$ cat src/rtl/mips_pipe_pkg.sv
// Shared MIPS pipeline types: fetch entry payload, NOP encoding and PC stepping.
package mips_pipe_pkg;

  localparam logic [31:0] INSTR_NOP = 32'h0000_0000;
  localparam logic [31:0] PC_STEP   = 32'd4;
  localparam int unsigned ENTRY_W   = 64;

  typedef struct packed {
    logic [31:0] pc;
    logic [31:0] instr;
  } fetch_entry_t;

  // Word-align an address by clearing the byte-offset bits.
  function automatic logic [31:0] align_pc(input logic [31:0] pc);
    return pc & ~32'h0000_0003;
  endfunction

endpackage

$ cat src/rtl/if_prefetch_queue_if.sv
// Prefetch queue bus bundle: instruction-memory handshake, redirect and IF-stage side.
interface if_prefetch_queue_if #(
  parameter int unsigned DEPTH = 4
);
  localparam int unsigned CNT_W = $clog2(DEPTH) + 1;

  logic             imem_req;
  logic [31:0]      imem_addr;
  logic             imem_ack;
  logic [31:0]      imem_rdata;
  logic             redirect_valid;
  logic [31:0]      redirect_pc;
  logic             if_ready;
  logic             if_valid;
  logic [31:0]      if_instr;
  logic [31:0]      if_pc;
  logic [CNT_W-1:0] fill_level;

  modport slave (
    output imem_req, imem_addr,
    input  imem_ack, imem_rdata,
    input  redirect_valid, redirect_pc, if_ready,
    output if_valid, if_instr, if_pc, fill_level
  );

  modport master (
    input  imem_req, imem_addr,
    output imem_ack, imem_rdata,
    output redirect_valid, redirect_pc, if_ready,
    input  if_valid, if_instr, if_pc, fill_level
  );

endinterface

$ cat src/rtl/pq_fifo.sv
// DEPTH-entry synchronous FIFO of fetch entries with flush, count and wrap-around pointers.
module pq_fifo
  import mips_pipe_pkg::*;
#(
  parameter int unsigned DEPTH = 4
) (
  input  logic                       clk,
  input  logic                       rst_n,
  input  logic                       push_i,
  input  fetch_entry_t               push_data_i,
  input  logic                       pop_i,
  input  logic                       flush_i,
  output fetch_entry_t               head_o,
  output logic [$clog2(DEPTH):0]     count_o,
  output logic                       full_o,
  output logic                       empty_o
);

  localparam int unsigned PTR_W = $clog2(DEPTH);
  localparam int unsigned CNT_W = PTR_W + 1;

  fetch_entry_t     mem_q [DEPTH];
  logic [PTR_W-1:0] wr_ptr_q, wr_ptr_d;
  logic [PTR_W-1:0] rd_ptr_q, rd_ptr_d;
  logic [CNT_W-1:0] count_q, count_d;
  logic             do_push, do_pop;

  assign full_o  = (count_q == CNT_W'(DEPTH));
  assign empty_o = (count_q == '0);
  assign count_o = count_q;
  assign head_o  = mem_q[rd_ptr_q];

  // Flush dominates; a push into a full FIFO is only legal alongside a pop.
  always_comb begin
    do_push  = push_i && (!full_o || pop_i) && !flush_i;
    do_pop   = pop_i && !empty_o && !flush_i;
    wr_ptr_d = wr_ptr_q;
    rd_ptr_d = rd_ptr_q;
    count_d  = count_q;
    if (flush_i) begin
      wr_ptr_d = '0;
      rd_ptr_d = '0;
      count_d  = '0;
    end else begin
      if (do_push) wr_ptr_d = wr_ptr_q + PTR_W'(1);
      if (do_pop)  rd_ptr_d = rd_ptr_q + PTR_W'(1);
      count_d = count_q + CNT_W'(do_push) - CNT_W'(do_pop);
    end
  end

  always_ff @(posedge clk or negedge rst_n) begin
    if (!rst_n) begin
      wr_ptr_q <= '0;
      rd_ptr_q <= '0;
      count_q  <= '0;
    end else begin
      wr_ptr_q <= wr_ptr_d;
      rd_ptr_q <= rd_ptr_d;
      count_q  <= count_d;
    end
  end

  always_ff @(posedge clk) begin
    if (do_push) mem_q[wr_ptr_q] <= push_data_i;
  end

endmodule

$ cat src/rtl/if_prefetch_queue.sv
// Instruction prefetch queue feeding the IF stage; fetches sequential words ahead of the core.
// Optional zero-latency response bypass into an empty queue: PREFETCH_BYPASS_EN.
module if_prefetch_queue
  import mips_pipe_pkg::*;
#(
  parameter int unsigned DEPTH    = 4,
  parameter logic [31:0] RESET_PC = 32'h0000_0000
) (
  input  logic                 clk,
  input  logic                 rst_n,
  if_prefetch_queue_if.slave   bus
);

  localparam int unsigned CNT_W = $clog2(DEPTH) + 1;

  localparam logic [1:0] ST_IDLE  = 2'd0;
  localparam logic [1:0] ST_WAIT  = 2'd1;
  localparam logic [1:0] ST_DRAIN = 2'd2;

  logic [1:0]       state_q, state_d;
  logic             req_q, req_d;
  logic [31:0]      addr_q, addr_d;
  logic [31:0]      fpc_q, fpc_d;
  logic [31:0]      redir_pc_c;
  logic             accept_c, push_c, pop_c;
  logic             fifo_full, fifo_empty;
  logic [CNT_W-1:0] fifo_count;
  fetch_entry_t     fifo_head, push_entry;

  assign redir_pc_c = align_pc(bus.redirect_pc);
  assign push_entry = '{pc: addr_q, instr: bus.imem_rdata};

  // Request FSM; DRAIN doubles as the drop flag for a stale outstanding request.
  always_comb begin
    state_d  = state_q;
    req_d    = req_q;
    addr_d   = addr_q;
    fpc_d    = fpc_q;
    accept_c = 1'b0;
    case (state_q)
      ST_IDLE: begin
        if (bus.redirect_valid) begin
          fpc_d = redir_pc_c;
        end else if (!fifo_full) begin
          state_d = ST_WAIT;
          req_d   = 1'b1;
          addr_d  = fpc_q;
        end
      end
      ST_WAIT: begin
        if (bus.redirect_valid) begin
          fpc_d = redir_pc_c;
          if (bus.imem_ack) begin
            state_d = ST_IDLE;
            req_d   = 1'b0;
          end else begin
            state_d = ST_DRAIN;
          end
        end else if (bus.imem_ack) begin
          state_d  = ST_IDLE;
          req_d    = 1'b0;
          fpc_d    = fpc_q + PC_STEP;
          accept_c = 1'b1;
        end
      end
      ST_DRAIN: begin
        if (bus.redirect_valid) fpc_d = redir_pc_c;
        if (bus.imem_ack) begin
          state_d = ST_IDLE;
          req_d   = 1'b0;
        end
      end
      default: begin
        state_d = ST_IDLE;
        req_d   = 1'b0;
      end
    endcase
  end

  always_ff @(posedge clk or negedge rst_n) begin
    if (!rst_n) begin
      state_q <= ST_IDLE;
      req_q   <= 1'b0;
      addr_q  <= RESET_PC;
      fpc_q   <= RESET_PC;
    end else begin
      state_q <= state_d;
      req_q   <= req_d;
      addr_q  <= addr_d;
      fpc_q   <= fpc_d;
    end
  end

  assign pop_c = !fifo_empty && bus.if_ready && !bus.redirect_valid;

`ifdef PREFETCH_BYPASS_EN
  logic bypass_c;

  // A response landing in an empty queue is presented immediately; consumed words skip storage.
  assign bypass_c = fifo_empty && accept_c;
  assign push_c   = accept_c && !(bypass_c && bus.if_ready);

  always_comb begin
    bus.if_valid = !fifo_empty || bypass_c;
    bus.if_instr = INSTR_NOP;
    bus.if_pc    = '0;
    if (!fifo_empty) begin
      bus.if_instr = fifo_head.instr;
      bus.if_pc    = fifo_head.pc;
    end else if (bypass_c) begin
      bus.if_instr = bus.imem_rdata;
      bus.if_pc    = addr_q;
    end
  end
`else
  assign push_c       = accept_c;
  assign bus.if_valid = !fifo_empty;
  assign bus.if_instr = fifo_empty ? INSTR_NOP : fifo_head.instr;
  assign bus.if_pc    = fifo_empty ? 32'h0 : fifo_head.pc;
`endif

  assign bus.imem_req   = req_q;
  assign bus.imem_addr  = addr_q;
  assign bus.fill_level = fifo_count;

  pq_fifo #(.DEPTH(DEPTH)) u_fifo (
    .clk         (clk),
    .rst_n       (rst_n),
    .push_i      (push_c),
    .push_data_i (push_entry),
    .pop_i       (pop_c),
    .flush_i     (bus.redirect_valid),
    .head_o      (fifo_head),
    .count_o     (fifo_count),
    .full_o      (fifo_full),
    .empty_o     (fifo_empty)
  );

  ack_without_request : assert property (
    @(posedge clk) disable iff (!rst_n) bus.imem_ack |-> (state_q != ST_IDLE)
  );

endmodule
$ cat src/flat_wrapper.sv
// flat-port wrapper written by rule: the top's interface ports become plain ports
module if_prefetch_queue_flat import mips_pipe_pkg::*;
#(
  parameter int unsigned DEPTH    = 4,
  parameter logic [31:0] RESET_PC = 32'h0000_0000
)
  (clk, rst_n, bus_imem_req, bus_imem_addr, bus_imem_ack, bus_imem_rdata, bus_redirect_valid, bus_redirect_pc, bus_if_ready, bus_if_valid, bus_if_instr, bus_if_pc, bus_fill_level);
  if_prefetch_queue_if #(.DEPTH(DEPTH)) bus_i ();
  input  logic clk;
  input  logic rst_n;
  output wire logic [$bits(bus_i.imem_req)-1:0] bus_imem_req;
  output wire logic [$bits(bus_i.imem_addr)-1:0] bus_imem_addr;
  input wire logic [$bits(bus_i.imem_ack)-1:0] bus_imem_ack;
  input wire logic [$bits(bus_i.imem_rdata)-1:0] bus_imem_rdata;
  input wire logic [$bits(bus_i.redirect_valid)-1:0] bus_redirect_valid;
  input wire logic [$bits(bus_i.redirect_pc)-1:0] bus_redirect_pc;
  input wire logic [$bits(bus_i.if_ready)-1:0] bus_if_ready;
  output wire logic [$bits(bus_i.if_valid)-1:0] bus_if_valid;
  output wire logic [$bits(bus_i.if_instr)-1:0] bus_if_instr;
  output wire logic [$bits(bus_i.if_pc)-1:0] bus_if_pc;
  output wire logic [$bits(bus_i.fill_level)-1:0] bus_fill_level;
  assign bus_imem_req = bus_i.imem_req;
  assign bus_imem_addr = bus_i.imem_addr;
  assign bus_i.imem_ack = bus_imem_ack;
  assign bus_i.imem_rdata = bus_imem_rdata;
  assign bus_i.redirect_valid = bus_redirect_valid;
  assign bus_i.redirect_pc = bus_redirect_pc;
  assign bus_i.if_ready = bus_if_ready;
  assign bus_if_valid = bus_i.if_valid;
  assign bus_if_instr = bus_i.if_instr;
  assign bus_if_pc = bus_i.if_pc;
  assign bus_fill_level = bus_i.fill_level;
  if_prefetch_queue #(.DEPTH(DEPTH), .RESET_PC(RESET_PC)) u_core (.clk(clk), .rst_n(rst_n), .bus(bus_i));
endmodule
$ cat config.mk
export PLATFORM = asap7
export DESIGN_NAME = if_prefetch_queue_flat
export DESIGN_NICKNAME = d
export VERILOG_FILES = /design/src/rtl/mips_pipe_pkg.sv /design/src/rtl/if_prefetch_queue_if.sv /design/src/rtl/pq_fifo.sv /design/src/rtl/if_prefetch_queue.sv /design/src/flat_wrapper.sv
export SDC_FILE = /design/constraint.sdc
export NUM_CORES = 1
export LEC_CHECK = 0
export BUFFER_PORTS_ARGS = -buffer_cell BUFx2_ASAP7_75t_R
export CAP_MARGIN = 20
export CORE_ASPECT_RATIO = 1.5
export CORE_MARGIN = 1
export CORE_UTILIZATION = 60
export CORNER = WC
export DETAILED_ROUTE_END_ITERATION = 16
export PLACE_DENSITY_LB_ADDON = 0.25
export SLEW_MARGIN = 40
export SYNTH_ARGS = -nofsm -noshare
export SYNTH_HDL_FRONTEND = slang
export SYNTH_SLANG_ARGS = --single-unit
$ cat constraint.sdc
# times in ps, capacitances in fF
create_clock -name clk -period 900 [get_ports clk]
set_clock_uncertainty 20 [all_clocks]
set_input_delay 180 -clock clk [delete_from_list [all_inputs] [get_ports clk]]
set_output_delay 180 -clock clk [all_outputs]
set_load 1 [all_outputs]
$ cat asap7_excerpts/config.mk
# Some lines of asap7/config.mk
# The design's config.mk overrides what is set with ?=.
export DONT_USE_CELLS          = *x1p*_ASAP7* *xp*_ASAP7*
export DONT_USE_CELLS          += SDF* ICG*
export MIN_ROUTING_LAYER       ?= M2
export MIN_CLK_ROUTING_LAYER   ?= M4
export MAX_ROUTING_LAYER       ?= M7
$ cat asap7_excerpts/tech.lef
# Some lines of asap7/lef/asap7_tech_1x_201209.lef
LAYER M1
  TYPE ROUTING ;
  DIRECTION VERTICAL ;
  PITCH 0.036 ;
  WIDTH 0.018 ;
END M1
LAYER M2
  TYPE ROUTING ;
  DIRECTION HORIZONTAL ;
  WIDTH 0.018 ;
  PITCH 0.045 0.036 ;
END M2
LAYER M3
  TYPE ROUTING ;
  DIRECTION VERTICAL ;
  PITCH 0.036 ;
  WIDTH 0.018 ;
END M3
LAYER M4
  TYPE ROUTING ;
  DIRECTION HORIZONTAL ;
  PITCH 0.048 ;
  WIDTH 0.024 ;
END M4
LAYER M5
  TYPE ROUTING ;
  DIRECTION VERTICAL ;
  PITCH 0.048 ;
  WIDTH 0.024 ;
END M5
LAYER M6
  TYPE ROUTING ;
  DIRECTION HORIZONTAL ;
  PITCH 0.064 ;
  WIDTH 0.032 ;
END M6
LAYER M7
  TYPE ROUTING ;
  DIRECTION VERTICAL ;
  PITCH 0.064 ;
  WIDTH 0.032 ;
  TYPE ROUTING ;
  DIRECTION VERTICAL ;
END M7
# Some lines of asap7/lef/asap7sc7p5t_28_R_1x_220121a.lef
SITE asap7sc7p5t
  CLASS CORE ;
  SIZE 0.054 BY 0.270 ;
END asap7sc7p5t
$ cat asap7_excerpts/setRC.tcl
# Some lines of asap7/setRC.tcl
# kohm/um and fF/um, for estimates until the routed wires are extracted.
set_layer_rc -layer M2 -resistance 4.62311E-02 -capacitance 1.84542E-01
set_layer_rc -layer M3 -resistance 3.63251E-02 -capacitance 1.53955E-01
set_layer_rc -layer M4 -resistance 2.03083E-02 -capacitance 1.89434E-01
set_layer_rc -layer M5 -resistance 1.93005E-02 -capacitance 1.71593E-01
set_layer_rc -layer M6 -resistance 1.18619E-02 -capacitance 1.76146E-01
set_layer_rc -layer M7 -resistance 1.25311E-02 -capacitance 1.47030E-01
set_wire_rc -signal -resistance 3.23151E-02 -capacitance 1.73323E-01
set_wire_rc -clock -resistance 5.13971E-02 -capacitance 1.44549E-01
$ cat asap7_excerpts/cells.lib
/* Parts of the Liberty data used for synthesis and timing (excerpt, values as in the source).
   Cells: for some kinds of gate, the type with the most total area after synthesis. Some cells of
   the worst setup path after layout are included. Delay tables are given for some arcs of that
   path. Where several tables fit an arc's edges, the slowest sets its delay; tables that set no
   delay on this path are left out. Units and nominal conditions, the same in each file, are given
   once. Other cells, attributes and tables are omitted. */
/* asap7/lib/NLDM/asap7sc7p5t_OA_RVT_SS_nldm_211120.lib.gz */
library (asap7sc7p5t_OA_RVT_SS_nldm_211120) {
  delay_model : table_lookup;
  capacitive_load_unit (1,ff);
  leakage_power_unit : "1pW";
  time_unit : "1ps";
  voltage_unit : "1V";
  nom_temperature : 100;
  nom_voltage : 0.63;
  operating_conditions (PVT_0P63V_100C) {
    process : 1;
    temperature : 100;
    voltage : 0.63;
  }
  lu_table_template (delay_template_7x7_x1) {
    variable_1 : input_net_transition;
    variable_2 : total_output_net_capacitance;
  }
  cell (OA211x2_ASAP7_75t_R) {
    area : 0.11664;
    pin (Y) {
      direction : output;
      function : "(A1 * B * C) + (A2 * B * C)";
      max_capacitance : 92.16;
      timing () {
        related_pin : "B";
        timing_sense : positive_unate;
        timing_type : combinational;
        when : "(A1 * A2 * C)";
        cell_fall (delay_template_7x7_x1) {
          index_1 ("5, 10, 20, 40, 80, 160, 320");
          index_2 ("1.44, 2.88, 5.76, 11.52, 23.04, 46.08, 92.16");
          values ( \
            "52.6754, 58.8834, 68.6641, 84.8274, 114.046, 170.411, 282.341", \
            "54.3689, 60.5942, 70.3764, 86.6268, 115.854, 172.225, 284.156", \
            "57.5715, 63.7942, 73.5612, 89.8033, 119.07, 175.448, 287.356", \
            "64.5959, 70.8144, 80.6286, 96.8584, 126.142, 182.533, 294.458", \
            "79.7972, 85.8514, 95.6142, 111.83, 141.093, 197.478, 309.389", \
            "105.545, 112.206, 122.343, 138.857, 168.102, 224.511, 336.308", \
            "141.372, 148.87, 160.256, 177.742, 207.79, 264.297, 376.009" \
          );
        }
      }
    }
    pin (A1) {
      direction : input;
      capacitance : 0.452518;
    }
    pin (A2) {
      direction : input;
      capacitance : 0.481403;
    }
    pin (B) {
      direction : input;
      capacitance : 0.364942;
    }
    pin (C) {
      direction : input;
      capacitance : 0.375156;
    }
  }
  cell (OA21x2_ASAP7_75t_R) {
    area : 0.10206;
    leakage_power () {
      value : 2495.68;
    }
    pin (Y) {
      direction : output;
      function : "(A1 * B) + (A2 * B)";
      max_capacitance : 92.16;
    }
    pin (A1) {
      direction : input;
      capacitance : 0.513005;
    }
    pin (A2) {
      direction : input;
      capacitance : 0.542924;
    }
    pin (B) {
      direction : input;
      capacitance : 0.531608;
    }
  }
}
/* asap7/lib/NLDM/asap7sc7p5t_SEQ_RVT_SS_nldm_220123.lib */
library (asap7sc7p5t_SEQ_RVT_SS_nldm_220123) {
  cell (DFFHQNx1_ASAP7_75t_R) {
    area : 0.2916;
    leakage_power () {
      value : 3148.24;
    }
    pin (QN) {
      direction : output;
      function : "IQN";
      max_capacitance : 46.08;
    }
    pin (CLK) {
      direction : input;
      capacitance : 0.446638;
    }
    pin (D) {
      direction : input;
      capacitance : 0.524726;
    }
    ff (IQN,IQNN) {
      clocked_on : "CLK";
      next_state : "!D";
    }
  }
}
/* asap7/lib/NLDM/asap7sc7p5t_SIMPLE_RVT_SS_nldm_211120.lib.gz */
library (asap7sc7p5t_SIMPLE_RVT_SS_nldm_211120) {
  lu_table_template (delay_template_7x7_x1) {
    variable_1 : input_net_transition;
    variable_2 : total_output_net_capacitance;
  }
  cell (NAND2x1_ASAP7_75t_R) {
    area : 0.08748;
    leakage_power () {
      value : 1019.9;
    }
    pin (Y) {
      direction : output;
      function : "(!A) + (!B)";
      max_capacitance : 46.08;
      timing () {
        related_pin : "A";
        timing_sense : negative_unate;
        timing_type : combinational;
        cell_fall (delay_template_7x7_x1) {
          index_1 ("5, 10, 20, 40, 80, 160, 320");
          index_2 ("0.72, 1.44, 2.88, 5.76, 11.52, 23.04, 46.08");
          values ( \
            "10.402, 13.6025, 19.934, 32.554, 57.7606, 108.158, 208.919", \
            "12.0322, 15.2586, 21.6163, 34.2424, 59.4611, 109.865, 210.637", \
            "14.6827, 18.1063, 24.5065, 37.1576, 62.3612, 112.783, 213.525", \
            "18.3263, 22.4295, 29.7093, 42.6, 67.7948, 118.3, 218.948", \
            "23.3257, 28.7459, 37.6811, 52.6073, 78.271, 128.941, 229.611", \
            "28.8695, 36.6375, 48.7152, 67.6634, 98.083, 150.588, 250.867", \
            "33.6787, 45.0014, 62.3365, 88.6727, 127.749, 188.975, 294.827" \
          );
        }
      }
    }
    pin (A) {
      direction : input;
      capacitance : 0.924899;
    }
    pin (B) {
      direction : input;
      capacitance : 0.924444;
    }
  }
}
Cells and area after synthesis, for the excerpt's cell types.
Instances and area: DFFHQNx1 (count 248, area of all instances 72.317 µm²); OA21x2 (count 294, area of all instances 30.006 µm²); NAND2x1 (count 285, area of all instances 24.932 µm²); OA211x2 (count 128, area of all instances 14.930 µm²); types not in the excerpt (34) (count 763, area of all instances 81.444 µm²); all cells (count 1718, area of all instances 223.628 µm²).

Slew, load and delay along the final worst setup path. Loads are pin plus wire capacitance. Wire resistance can move a delay away from a plain table lookup.

Kind: register to output. Launch clock arrival: 123.2 ps.

Arc by arc: DFFASRHQNx1 (arc CLK to QN, edges rise to rise, input wire delay 0.0 ps, input transition 24.3 ps, fanout 9, load capacitance 7.70 fF, arc delay 138.8 ps, output arrival 262.0 ps); BUFx5 (arc A to Y, edges rise to rise, input wire delay 1.5 ps, input transition 131.7 ps, fanout 20, load capacitance 18.80 fF, arc delay 85.1 ps, output arrival 348.6 ps); BUFx16f (arc A to Y, edges rise to rise, input wire delay 6.0 ps, input transition 71.5 ps, fanout 28, load capacitance 23.91 fF, arc delay 51.5 ps, output arrival 406.1 ps); BUFx12f (arc A to Y, edges rise to rise, input wire delay 4.3 ps, input transition 37.3 ps, fanout 23, load capacitance 19.40 fF, arc delay 38.1 ps, output arrival 448.6 ps); NAND2x1 (arc A to Y, edges rise to fall, input wire delay 6.8 ps, input transition 39.7 ps, fanout 1, load capacitance 0.46 fF, arc delay 16.8 ps, output arrival 472.2 ps); OA211x2 (arc B to Y, edges fall to fall, input wire delay 0.0 ps, input transition 17.8 ps, fanout 1, load capacitance 0.64 fF, arc delay 53.4 ps, output arrival 525.6 ps); OA21x2 (arc A2 to Y, edges fall to fall, input wire delay 0.0 ps, input transition 26.3 ps, fanout 1, load capacitance 0.61 fF, arc delay 39.2 ps, output arrival 564.8 ps); BUFx2 (arc A to Y, edges fall to fall, input wire delay 0.0 ps, input transition 13.6 ps, fanout 1, load capacitance 1.15 fF, arc delay 29.7 ps, output arrival 594.6 ps).

Arrival time: 594.7 ps. Required time: 700.0 ps. Setup slack: 105.3 ps.

==> impl_metrics.toml <==
[global_routing]
grt_max_degree = 81
grt_usage_pct = 11.4
grt_pass1_wl_mm = 6.92
grt_pass1_vias = 14100
globalRouteOverflowTotal = 0

[clocking]
numCtsBuffers = 18
cts-htree-levels = 1
holdBufCountCts = 0
clkSlewWorstSetupHoldPaths_ps = 25
cts_post_setup_buffers_inserted = 0
clock_sinks = 318
clk_latency_ps = 125
post_cts_resized = 0
cts_buffer_depth = 3
cts_root_buffer = "BUFx8"
cts_tree = "built"

[cells_and_area]
final_cell_mix = "OA21x2, NAND2x1, DFFHQNx1"
ff_latch_area_um2 = 98.9
layout.nets = 1955
final_common_cell = "OA21x2"
syn_to_final_growth_pct = 10.9
n_fill_cell = 1946
utilization_pct = 67.2
drive_above_1_share_pct = 43.5
antenna_cells = 0
multi_input_area_um2 = 105

[timing]
timing.hold.ws_ps = 22.1
hold_viol = 0
rsz0062_at_grt = "no"
slew_headroom_pct = 28.4
tns_ps = 0
setup_viol = 0
fin_crit_ps = 795
max_freq_mhz = 1260
tightest_slew_ps = 229
fin_ws_ps = 105
slew_violations = 0
period_share_pct = 88.3

[setup_path]
crit_fanout = 28
r2r_start = "u_core.state_q[1]"
regToRegEndpoint = "u_core.u_fifo.mem_q[2][15]"
reg2reg_setup_slack_ps = 268
r2r_cells = 8
endpoint_kind = "primary output"
start_kind = "flop"
worstPathRequired_ps = 700
cp.arrival_ps = 595
critical_path_class = "flop to primary output"

[flow_run]
max_cap_violations = 0

[placed_design]
dpl_worst_slack_ps = 225
dp_hpwl_mm = 2.82
io_buffer_count = 163
gp_congestion = 0.544

[logic_synthesis]
ys_seq_area_share_pct = 44.2
syn_inst = 1718
synth.distinct_cells = 38
ys_warn_count = 1
ys.flop_type = "DFFHQNx1"
synth.avg_cell_area_um2 = 0.130
synth-seq-cells = 318
async_reset_ff_share_pct = 22.0
syn-cell-area_um2 = 224

[route]
drc = 0
drt_iter0_drc = 253
dr.pass1.iters = 4
viasPerCell = 7.39
ant_nets = 0
vias = 15300
wl_per_cell_um = 2.11
detail_route.wirelength_mm = 4.38

[die]
die_x_um = 17.8
dieArea_um2 = 456
die_y_um = 25.6
coreArea_um2 = 369
row_count = 87
start_util_pct = 60.6
ioPinCount = 170

[pwr]
ir_worst_vdd_mv = 3.44
power_leakage_nw = 3060
power_density_nw_per_um2 = 5620

[min_path]
hp-class = "input pin to asynchronous set/reset pin"

[run_status]
status = "completed"
[critical path: stages (launching register included)]
cell	delay, ps
DFFASRHQNx1	139
BUFx5	85
BUFx16f	51
BUFx12f	38
NAND2x1	17
OA211x2	53
OA21x2	39
BUFx2	30
[how the worst max path moves through the flow]
stage                                    from                         end  slack (ps)  depth (start not counted)
global placement           bus_redirect_valid  u_core.u_fifo.mem_q[3][47]         234                          6
global route        u_core.u_fifo.rd_ptr_q[0]             bus_if_instr[4]          78                          7
finish              u_core.u_fifo.rd_ptr_q[0]             bus_if_instr[4]         105                          7
CTS                 u_core.u_fifo.rd_ptr_q[0]                bus_if_pc[7]         127                          5
floorplan                  bus_redirect_valid    u_core.u_fifo.count_o[2]         261                         10
detailed placement         bus_redirect_valid    u_core.u_fifo.count_o[2]         225                          9
[synthesized netlist by cell type, types with 2 or more instances]
library cell / instances / share of area, %
BUFx6f: 2 / 0.13
AOI21x1: 7 / 0.37
AND4x1: 2 / 0.091
OR2x2: 64 / 2.5
OR4x1: 19 / 0.87
AO21x1: 89 / 3.5
NOR3x1: 4 / 0.29
OA211x2: 128 / 6.7
OR3x1: 15 / 0.59
AOI22x1: 9 / 0.59
OAI22x1: 8 / 0.52
NAND3x1: 2 / 0.14
BUFx2: 89 / 2.9
DFFHQNx1: 248 / 32
AO22x1: 9 / 0.53
BUFx3: 48 / 1.9
AO32x1: 7 / 0.37
BUFx4f: 2 / 0.10
OA21x2: 294 / 13
NOR2x1: 5 / 0.20
OAI21x1: 11 / 0.57
XNOR2x2: 4 / 0.29
AND2x2: 79 / 3.1
NAND2x1: 285 / 11
AND3x1: 10 / 0.39
INVx1: 192 / 3.8
OR4x2: 3 / 0.16
DFFASRHQNx1: 70 / 12
OR5x1: 4 / 0.21
[registers in the layout, indices dropped and copies added, names as in the netlist]
register	cells
u_core.u_fifo.rd_ptr_q	2
u_core.u_fifo.mem_q	248
u_core.u_fifo.count_o	3
u_core.u_fifo.wr_ptr_q	2
u_core.fpc_q	30
u_core.bus.imem_req	1
u_core.state_q	2
u_core.bus.imem_addr	30
[layout make-up]
| cell class | count | share of cell area (%) |
|---|---|---|
| multi-input cells | 1065 | 42.4 |
| flip-flops and latches | 318 | 39.9 |
| repair buffers | 216 | 8.05 |
| inverters | 192 | 3.40 |
| clock buffers | 29 | 2.82 |
| well taps | 174 | 2.05 |
| tie cells | 74 | 1.31 |
| clock inverters | 3 | 0.147 |
[routing by layer]
layer / vias up / routed length [um] / global-route usage [%]
M1: 5917 / - / -
M2: 8413 / 1610 / 26.0
M3: 881 / 2240 / 24.9
M4: 86 / 423 / 2.37
M5: 0 / 100 / 2.00
M6: 0 / 0 / 0
M7: - / 0 / 0
[kinds of logic (layout without fill, tap and decap cells)]
group	count (synthesis)	after routing	synth area share, %
compound gates	566	566	26.8
simple gates	493	493	19.7
buf+inv	333	440	8.77
flops	318	318	44.2
xor+xnor	4	4	0.287
fa+ha+maj	2	2	0.150
other cells	2	74	0.0391
[power breakdown]
group | internal (mW) | total (mW) | switching [mW]
combinational | 0.331 | 0.597 | 0.264
sequential | 0.490 | 0.559 | 0.0685
clock | 0.127 | 0.238 | 0.112
total | 0.947 | 1.39 | 0.445
[stage by stage]
stage | power (mW) | instance area [um2] | std cells
after floorplan | 1.03 | 227 | 1790
after global placement | 1.14 | 235 | 2012
after detailed placement | 1.15 | 237 | 2023
after CTS | 1.38 | 244 | 2055
after global routing | 1.44 | 248 | 2071
final | 1.39 | 248 | 2071
(Power assumes the default switching activity.)
